$ cat src/rtl/cpu_bus_ctrl_pkg.sv
// cpu_bus_ctrl shared definitions.
// FSM encoding, error cause codes and the default slot map.
package cpu_bus_ctrl_pkg;

    typedef enum logic [1:0] {
        IDLE   = 2'd0,
        ACCESS = 2'd1,
        RESP   = 2'd2
    } state_t;

    localparam logic [1:0] ERR_NONE      = 2'd0;
    localparam logic [1:0] ERR_UNMAPPED  = 2'd1;
    localparam logic [1:0] ERR_TIMEOUT   = 2'd2;
    localparam logic [1:0] ERR_VIOLATION = 2'd3;

    // Slot 0 sits in the low byte: slots 0..7 = 00,40,c0,c1,c2,c3,d0,ff.
    localparam logic [63:0] DEF_PREFIXES  = 64'hffd0_c3c2_c1c0_4000;
    localparam logic [7:0]  DEF_SYS_MASK  = 8'b0100_0100;
    localparam logic [31:0] DEF_ILLEGAL   = 32'h0;

endpackage

$ cat src/rtl/cpu_bus_ctrl_decoder.sv
// cpu_bus_ctrl address prefix decoder.
// Pure combinational lookup of cpu_addr[31:24] in the slot table.
module cpu_bus_decoder #(
    parameter int                    NUM_SLOTS     = 8,
    parameter int                    IW            = 3,
    parameter logic [NUM_SLOTS*8-1:0] SLOT_PREFIXES = 64'hffd0_c3c2_c1c0_4000,
    parameter logic [NUM_SLOTS-1:0]  SYS_ONLY_MASK = 8'b0100_0100
) (
    input  logic [7:0]    i_prefix,
    input  logic          i_system_mode,
    output logic          o_hit,
    output logic [IW-1:0] o_sel_idx,
    output logic          o_violation
);

    logic w_sys_only;

    // Scan high to low so the lowest matching slot is the one kept.
    always_comb begin
        o_hit      = 1'b0;
        o_sel_idx  = '0;
        w_sys_only = 1'b0;
        for (int i = NUM_SLOTS - 1; i >= 0; i--) begin
            if (i_prefix == SLOT_PREFIXES[8*i +: 8]) begin
                o_hit      = 1'b1;
                o_sel_idx  = IW'(i);
                w_sys_only = SYS_ONLY_MASK[i];
            end
        end
        o_violation = o_hit && w_sys_only && !i_system_mode;
    end

endmodule

$ cat src/rtl/cpu_bus_ctrl.sv
// cpu_bus_ctrl: picorv32 native bus to NUM_SLOTS target cores.
// Prefix decode, registered handshake, timeout and access protection.
module cpu_bus_ctrl
    import cpu_bus_ctrl_pkg::*;
#(
    parameter int                     NUM_SLOTS           = 8,
    parameter logic [NUM_SLOTS*8-1:0] SLOT_PREFIXES       = DEF_PREFIXES,
    parameter logic [NUM_SLOTS-1:0]   SYS_ONLY_MASK       = DEF_SYS_MASK,
    parameter int                     TIMEOUT_CYCLES      = 255,
    parameter logic [31:0]            ILLEGAL_INSTRUCTION = DEF_ILLEGAL
) (
    input  logic                      clk,
    input  logic                      reset_n,
    input  logic                      cpu_valid,
    input  logic [31:0]               cpu_addr,
    input  logic [3:0]                cpu_wstrb,
    input  logic [31:0]               cpu_wdata,
    output logic                      cpu_ready,
    output logic [31:0]               cpu_rdata,
    input  logic                      system_mode,
    input  logic                      force_trap,
    output logic [NUM_SLOTS-1:0]      slot_cs,
    output logic [3:0]                slot_we,
    output logic [15:0]               slot_address,
    output logic [31:0]               slot_wdata,
    input  logic [NUM_SLOTS*32-1:0]   slot_rdata,
    input  logic [NUM_SLOTS-1:0]      slot_ready,
    output logic                      bus_error,
    output logic [1:0]                error_cause,
    output logic [31:0]               error_addr
);

    localparam int IW = (NUM_SLOTS > 1) ? $clog2(NUM_SLOTS) : 1;
    localparam int TW = (TIMEOUT_CYCLES > 0) ? $clog2(TIMEOUT_CYCLES + 1) : 1;
    localparam logic [TW-1:0] TLIM =
        TW'((TIMEOUT_CYCLES == 0) ? 0 : TIMEOUT_CYCLES - 1);
    localparam logic [TW-1:0] TMAX = '1;

    state_t          r_state;
    state_t          w_next;
    logic [IW-1:0]   r_sel;
    logic [TW-1:0]   r_timer;
    logic [31:0]     r_rdata;
    logic            r_berr;
    logic [1:0]      r_cause;
    logic [31:0]     r_eaddr;

    logic            w_hit;
    logic            w_viol;
    logic [IW-1:0]   w_sel;
    logic            w_take;
    logic            w_load;
    logic [31:0]     w_load_val;
    logic            w_err;
    logic [1:0]      w_cause;
    logic [NUM_SLOTS-1:0] w_cs;
    logic [3:0]      w_we;

    cpu_bus_decoder #(
        .NUM_SLOTS     (NUM_SLOTS),
        .IW            (IW),
        .SLOT_PREFIXES (SLOT_PREFIXES),
        .SYS_ONLY_MASK (SYS_ONLY_MASK)
    ) u_dec (
        .i_prefix      (cpu_addr[31:24]),
        .i_system_mode (system_mode),
        .o_hit         (w_hit),
        .o_sel_idx     (w_sel),
        .o_violation   (w_viol)
    );

    // State register; async reset drops chip selects immediately.
    always_ff @(posedge clk or negedge reset_n) begin
        if (!reset_n) r_state <= IDLE;
        else          r_state <= w_next;
    end

    // Next state, slot strobes and datapath load controls.
    always_comb begin
        w_next     = r_state;
        w_take     = 1'b0;
        w_load     = 1'b0;
        w_load_val = ILLEGAL_INSTRUCTION;
        w_err      = 1'b0;
        w_cause    = ERR_NONE;
        w_cs       = '0;
        w_we       = '0;
        case (r_state)
            IDLE: begin
                if (cpu_valid) begin
                    if (force_trap) begin
                        w_load = 1'b1;
                        w_next = RESP;
                    end else if (!w_hit) begin
                        w_load  = 1'b1;
                        w_err   = 1'b1;
                        w_cause = ERR_UNMAPPED;
                        w_next  = RESP;
                    end else if (w_viol) begin
                        w_load  = 1'b1;
                        w_err   = 1'b1;
                        w_cause = ERR_VIOLATION;
                        w_next  = RESP;
                    end else begin
                        w_take = 1'b1;
                        w_next = ACCESS;
                    end
                end
            end
            ACCESS: begin
                w_cs = NUM_SLOTS'(1) << r_sel;
                w_we = cpu_wstrb;
                if (slot_ready[r_sel]) begin
                    w_load     = 1'b1;
                    w_load_val = slot_rdata[r_sel*32 +: 32];
                    w_next     = RESP;
                end else if (TIMEOUT_CYCLES != 0 && r_timer == TLIM) begin
                    w_load  = 1'b1;
                    w_err   = 1'b1;
                    w_cause = ERR_TIMEOUT;
                    w_next  = RESP;
                end
            end
            RESP:    w_next = IDLE;
            default: w_next = IDLE;
        endcase
    end

    // Datapath: slot select, wait timer, response data and error log.
    always_ff @(posedge clk or negedge reset_n) begin
        if (!reset_n) begin
            r_sel   <= '0;
            r_timer <= '0;
            r_rdata <= '0;
            r_berr  <= 1'b0;
            r_cause <= ERR_NONE;
            r_eaddr <= '0;
        end else begin
            r_berr <= w_err;
            if (w_take) begin
                r_sel   <= w_sel;
                r_timer <= '0;
            end else if (r_state == ACCESS && r_timer != TMAX) begin
                r_timer <= r_timer + 1'b1;
            end
            if (w_load) r_rdata <= w_load_val;
            if (w_err) begin
                r_cause <= w_cause;
                r_eaddr <= cpu_addr;
            end
        end
    end

    assign cpu_ready    = (r_state == RESP);
    assign cpu_rdata    = r_rdata;
    assign slot_cs      = w_cs;
    assign slot_we      = w_we;
    assign slot_address = cpu_addr[17:2];
    assign slot_wdata   = cpu_wdata;
    assign bus_error    = r_berr;
    assign error_cause  = r_cause;
    assign error_addr   = r_eaddr;

endmodule

$ cat config.mk
export PLATFORM = asap7
export DESIGN_NAME = cpu_bus_ctrl
export DESIGN_NICKNAME = d
export VERILOG_FILES = /design/src/rtl/cpu_bus_ctrl_pkg.sv /design/src/rtl/cpu_bus_ctrl_decoder.sv /design/src/rtl/cpu_bus_ctrl.sv
export SDC_FILE = /design/constraint.sdc
export NUM_CORES = 1
export LEC_CHECK = 0
export BUFFER_PORTS_ARGS = -buffer_cell BUFx4_ASAP7_75t_R
export CAP_MARGIN = 25
export CORE_MARGIN = 2
export CORE_UTILIZATION = 40
export CORNER = BC
export DETAILED_ROUTE_END_ITERATION = 8
export PLACE_DENSITY = 0.79
export SKIP_LAST_GASP = 1
export SYNTH_ARGS = -nofsm -noshare
export SYNTH_HDL_FRONTEND = slang
export SYNTH_SLANG_ARGS = --single-unit
$ cat constraint.sdc
# times in ps, capacitances in fF
create_clock -name clk -period 240 [get_ports clk]
set_clock_uncertainty 5 [all_clocks]
set_input_delay 12 -clock clk [delete_from_list [all_inputs] [get_ports clk]]
set_output_delay 12 -clock clk [all_outputs]
set_load 2 [all_outputs]
==> results of run 1 <==
[worst max path at each step]
stage | start | slack, ps | endpoint
after floorplan | r_timer[4]$_DFFE_PN0P_ | 10 | error_addr[10]$_DFFE_PN0P_
after global placement | r_timer[6]$_DFFE_PN0P_ | 11 | cpu_rdata[30]$_DFFE_PN0P_
after detailed placement | r_sel[1]$_DFFE_PN0P_ | 10 | error_addr[21]$_DFFE_PN0P_
after CTS | r_sel[1]$_DFFE_PN0P_ | -2 | error_addr[21]$_DFFE_PN0P_
after global routing | r_timer[6]$_DFFE_PN0P_ | -0.9 | cpu_rdata[18]$_DFFE_PN0P_
final | r_timer[6]$_DFFE_PN0P_ | 1 | cpu_rdata[18]$_DFFE_PN0P_
[area by class of cell]
type,instances,area share [%]
clock buffers,13,1.13
flip-flops and latches,80,20.9
tie cells,80,2.42
clock inverters,3,0.181
multi-input cells,452,31.5
inverters,80,2.43
repair buffers,600,39.3
well taps,108,2.17
[power by group]
part / switching [mW] / internal [mW] / leakage (nW)
logic: 0.472 / 0.649 / 74.8
clock network: 0.185 / 0.178 / 1.53
registers: 0.0198 / 0.406 / 8.59
[stage by stage]
stage	total power [mW]	utilization (%)	TNS, ps	worst slack [ps]
6_report	1.91	67.4	0	1.16
5_1_grt	1.97	67.4	-2.80	-0.931
4_1_cts	1.89	66.9	-21.7	-1.89
3_5_place_dp	1.46	60.3	0	9.74
3_3_place_gp	1.45	60.3	0	10.5
2_1_floorplan	1.13	-	0	10.1
[metal layers]
metal / wire [um] / up-vias / share of wire (%)
M7: 0 / - / 0
M6: 9 / 0 / 0.23
M5: 298 / 24 / 7.7
M4: 830 / 228 / 21
M3: 1630 / 974 / 42
M2: 1100 / 5000 / 28
M1: - / 3621 / -
[cells in the final DEF, fill, tap and decap left out, types with 4 or more instances in the layout]
cell type and n:
BUFx6f 6, AND2x2 77, AND3x1 47, AO221x1 66, AO21x1 168, NAND2x1 11, BUFx3 27, DFFASRHQNx1 80
BUFx4 410, OA21x2 5, BUFx2 161, NOR2x1 7, OAI21x1 4, OR3x1 9, AO32x1 32, INVx1 79
TIEHIx1 80, OR4x1 4
[state kept, by name (all words and copies together), names as in the netlist]
| register | flops |
|---|---|
| r_sel | 3 |
| error_addr | 32 |
| cpu_rdata | 32 |
| error_cause | 2 |
| bus_error | 1 |
| r_timer | 8 |
| r_state | 2 |
[kinds of logic (layout without fill, tap and decap cells)]
family          Yosys count  in the layout  synth area share, %
buf+inv                 189            696                 13.4
other cells               1             80               0.0499
flops                    80             80                 34.6
compound gates          285            285                 34.7
xor+xnor                  4              4                0.732
simple gates            163            163                 16.6
[synthesized netlist by cell type]
cell | count | area, sq um
OAI21x1 | 4 | 0.467
NOR3x1 | 2 | 0.321
OA21x2 | 5 | 0.510
AND2x2 | 78 | 6.82
OA211x2 | 3 | 0.350
AOI21x1 | 3 | 0.350
AND4x1 | 1 | 0.102
NAND2x1 | 11 | 0.962
BUFx2 | 104 | 7.58
TIEHIx1 | 1 | 0.0437
AND3x1 | 47 | 4.11
DFFASRHQNx1 | 80 | 30.3
XOR2x2 | 3 | 0.481
OR2x2 | 3 | 0.262
AO32x2 | 1 | 0.131
OAI22x1 | 2 | 0.292
BUFx3 | 2 | 0.175
OR4x1 | 4 | 0.408
OR3x1 | 9 | 0.787
INVx1 | 80 | 3.50
AND5x1 | 1 | 0.117
BUFx6f | 3 | 0.437
AO21x1 | 168 | 14.7
OA31x2 | 1 | 0.219
NOR2x1 | 7 | 0.612
AO221x1 | 66 | 9.62
AO32x1 | 32 | 3.73
XNOR2x2 | 1 | 0.160
[worst reg2reg max path, stage by stage (launching register included)]
cell and delay (ps):
DFFASRHQNx1 45, OR3x1 29, OR4x1 33, OR2x2 19, OA31x2 18, AO32x2 29
BUFx12f 17, AO32x1 39
[timing repair]
action,in CTS,in global routing
setup buffers,4,6
hold buffers,159,1
gates cloned,1,1
endpoints found under the hold margin,150,1
pin swaps,0,27
endpoints found under the setup margin,8,71
gates resized for setup,6,12
==> impl_metrics.csv, run 1 <==
group,metric,value,unit
cts,root_buffer,"BUFx4",
global_route,grt_pass1_wl,5480,um
worst_setup_path,cp-start-kind,"register",
die,die_w,18.8,um
logic_synthesis,synth_cell_type_count,28,
pwr,p_per_area,13200,nW/um^2
outcome,violations,"hold timing",
placed_design,gp_congestion,0.599,
die,dieHeight,18.8,um
worst_setup_path,rrSetupSlack,1,ps
cts,cts_buffer_depth,2,
logic_synthesis,seq_area_frac_synth,34.6,%
cells_and_area,drive_gt1_share,54.4,%
worst_hold_path,hold_class,"in -> async",
drt,drcViolationCount,0,
cts,htreeDepth,3,
worst_setup_path,slowest_stage,"DFFASRHQNx1",
global_route,grt_pass1_vias,9332,
outcome,outcome,"finished with violations",
placed_design,dp.cells,1229,
drt,dr.pass1.iters,4,
worst_setup_path,cp-end-kind,"register",
worst_setup_path,r2r-end,"cpu_rdata[18]$_DFFE_PN0P_",
timing,setup_viol,0,
worst_setup_path,worstPathMaxFanout,33,
cells_and_area,synthToLayoutAreaGrowth,65.3,%
worst_setup_path,reg2reg_depth,7,
global_route,grt_max_degree,77,
drt,drtAntennaViolNets,0,
cells_and_area,register_area,30.3,sq um
placed_design,placed_area,130,sq um
die,dieArea,353,sq um
global_route,use_m4,10.7,%
pwr,vdd_ir_drop_max,5.50,mV
global_route,grt_use_m2,23.6,%
cts,cts.sinks,80,
placed_design,port_buffers,400,
timing,worst_pin_slew,201,ps
worst_setup_path,cp.buffers_inverters,1,
timing,finalHoldViolations,3,
cells_and_area,num_antenna_cells,0,
timing,fin_crit_sh,99.5,%
die,num_io_pins,465,
timing,final_max_slew_viol_count,0,
worst_setup_path,crit_cells,7,
logic_synthesis,netlist_area,87.6,sq um
worst_setup_path,crit_arrival,278,ps
job,maxCapViolCount,0,
worst_setup_path,rr_startpoint,"r_timer[6]$_DFFE_PN0P_",
cells_and_area,final_cell_area,145,sq um
cells_and_area,nNetsFinal,1640,
cells_and_area,nFillCells,1094,
pwr,p_leak,84.9,nW
global_route,use_m3,22.9,%
worst_setup_path,crit_path_max_incr_delay,45,ps
cells_and_area,fin_cells,1416,
logic_synthesis,yosys_warnings,1,
worst_setup_path,critPathKind,"reg -> reg",
timing,fin_crit,239,ps
cts,clock_latency,48,ps
drt,drtIter0Drc,375,
worst_setup_path,critPathTopFamily,"simple AND/OR/NAND/NOR gates",
timing,relSlewSlack,37.1,%
logic_synthesis,synth_area_per_cell,0.121,sq um
timing,whs,-2.14,ps
global_route,overflow,0,
cts,cts_tree,"built",
cts,clkSlewWorstSetupHoldPaths,19,ps
drt,vias,9847,
logic_synthesis,syn_inst,722,
global_route,globalRoute.busiestLayer,"M2",
logic_synthesis,synth.ff_latch_count,80,
global_route,track_usage,12.6,%
placed_design,hpwl,2970,um
die,core_area,215,sq um
die,start_util,40.7,%
drt,wl_per_cell,2.73,um
timing,clock.fmax,4190,MHz
cts,cts_buffers,9,
worst_setup_path,cp.required,279,ps
die,rows,54,
drt,drt_wl_total,3870,um
cells_and_area,multi_input_area,45.6,sq um
worst_setup_path,path_cells,"OR3x1, OR4x1, OR2x2, OA31x2, AO32x2, BUFx12f, AO32x1",
drt,via_per_inst,6.95,
(Power assumes the default switching activity.)
==> run 2, diff against run 1 <==
Settings changed: MAX_ROUTING_LAYER set to M5.
==> impl_metrics.csv, run 2 (synthesis gave the netlist of run 1 again) <==
group,metric,value,unit
pwr,p_leak,84.8,nW
die,dieArea,353,sq um
timing,tns,-1.93,ps
cts,cts_tree,"built",
cells_and_area,synthToLayoutAreaGrowth,65.0,%
global_route,grt_pass1_vias,9327,
cells_and_area,num_antenna_cells,0,
pwr,power_frac_clock,17.9,%
cells_and_area,nFillCells,1066,
placed_design,hpwl,2960,um
die,core_area,215,sq um
pwr,seqPwrFrac,22.7,%
cells_and_area,drive_gt1_share,54.3,%
timing,setup_slack,-0.696,ps
job,maxCapViolCount,0,
pwr,total_power,1.87,mW
die,num_io_pins,465,
drt,drtAntennaViolNets,0,
global_route,grt_pass1_wl,5360,um
cts,htreeDepth,3,
global_route,grt_max_degree,63,
drt,vias,9786,
cells_and_area,fin_cells,1413,
drt,wl_per_cell,2.69,um
die,die_w,18.8,um
timing,fin_crit,241,ps
pwr,p_sw,0.671,mW
pwr,internal_power,1.20,mW
die,rows,54,
timing,clock.fmax,4150,MHz
cts,cts_buffer_depth,2,
cts,clock_latency,48,ps
timing,setup_viol,5,
outcome,violations,"setup timing",
pwr,p_per_area,13000,nW/um^2
cts,cts.sinks,80,
placed_design,port_buffers,400,
timing,worst_pin_slew,141,ps
timing,rsz0062_at_grt,"yes",
cells_and_area,final_common_cell,"BUFx4",
worst_hold_path,hold_class,"in -> reg",
placed_design,gp_congestion,0.664,
die,dieHeight,18.8,um
worst_setup_path,cp-end-kind,"register",
outcome,outcome,"finished with violations",
drt,via_per_inst,6.93,
timing,relSlewSlack,56.1,%
cells_and_area,nNetsFinal,1637,
drt,dr.pass1.iters,4,
global_route,overflow,0,
worst_setup_path,critPathKind,"reg -> reg",
worst_setup_path,cp.required,270,ps
timing,fin_crit_sh,100,%
global_route,track_usage,16.1,%
drt,drcViolationCount,0,
worst_setup_path,worstPathMaxFanout,33,
worst_setup_path,cp-start-kind,"register",
cts,root_buffer,"BUFx4",
timing,whs,2.85,ps
pwr,p_comb_share,59.4,%
pwr,swShare,35.8,%
cts,clkSlewWorstSetupHoldPaths,19,ps
worst_setup_path,crit_arrival,270,ps
timing,final_max_slew_viol_count,0,
placed_design,dp.cells,1229,
drt,drt_wl_total,3800,um
timing,finalHoldViolations,0,
cells_and_area,final_cell_mix,"BUFx4 (409), AO21x1 (168), BUFx2 (162)",
pwr,vdd_ir_drop_max,4.48,mV
die,start_util,40.7,%
cts,cts_buffers,9,
drt,drtIter0Drc,342,
==> run 2: changes by cell type in the layout (fill, tap and decap cells not counted), sizes merged <==
cell,before,now
BUF,613,609
INV,83,84
==> run 2: area by class of cell <==
class | instances | area (sq um) | area share, %
flip-flops and latches | 80 | 30.3 | 21.0
clock buffers | 12 | 1.40 | 0.969
well taps | 108 | 3.15 | 2.18
repair buffers | 597 | 56.6 | 39.2
inverters | 80 | 3.53 | 2.44
multi-input cells | 452 | 45.6 | 31.6
tie cells | 80 | 3.50 | 2.42
clock inverters | 4 | 0.321 | 0.222
==> run 2: path summary, 6_finish.rpt <==
path                                            start                    endpoint  slack [ps]  cells after the start
setup / recovery               r_state[1]$_DFFE_PN0P_  error_addr[21]$_DFFE_PN0P_        -0.7                      7
hold / removal                           cpu_addr[28]  error_addr[28]$_DFFE_PN0P_           3                      4
setup reg to reg               r_state[1]$_DFFE_PN0P_  error_addr[21]$_DFFE_PN0P_        -0.7                      7
hold reg to reg            error_cause[0]$_DFFE_PN0P_  error_cause[0]$_DFFE_PN0P_          34                      1
max in group asynchronous                     reset_n    cpu_rdata[2]$_DFFE_PN0P_         153                      5
min in group asynchronous                     reset_n   error_addr[3]$_DFFE_PN0P_           9                      4
==> run 2: critical path, cell delays in order (launching register included) <==
cell         delay [ps]
DFFASRHQNx1          62
INVx1                13
OR3x1                28
NOR2x1               25
OAI21x1              25
NAND2x1              16
BUFx10               22
AO21x1               18
==> run 2: routing by layer <==
metal / track usage, % / vias to the layer above / wire length (um)
M1: - / 3615 / -
M2: 23.3 / 4891 / 1080
M3: 22.7 / 1034 / 1600
M4: 10.3 / 246 / 832
M5: 5.03 / 0 / 282
M6: - / 0 / 0
M7: - / - / 0
==> run 2: what timing repair did <==
action / CTS / global route
resized for setup: 2 / 20
pin swaps: 0 / 21
setup endpoints to repair: 7 / 70
hold endpoints to repair: 150 / 1
hold buffers: 160 / 1
gates cloned: 0 / 2
setup buffers: 3 / 3
==> run 2: power by group through the flow <==
stage / registers (mW) / clock network [mW] / logic [mW]
2_1_floorplan: 0.432 / 0 / 0.699
3_3_place_gp: 0.440 / 0 / 1.01
3_5_place_dp: 0.441 / 0 / 1.02
4_1_cts: 0.427 / 0.337 / 1.09
5_1_grt: 0.428 / 0.352 / 1.15
6_report: 0.426 / 0.335 / 1.11
==> run 2: stage by stage <==
stage | utilization, % | cell area [sq um] | setup WS (ps)
floorplan | - | 91.0 | 10.1
finish | 67.2 | 145 | -0.696
detailed placement | 60.3 | 130 | 9.23
global placement | 60.3 | 130 | 9.96
global route | 67.2 | 145 | -4.84
CTS | 66.7 | 143 | -5.05
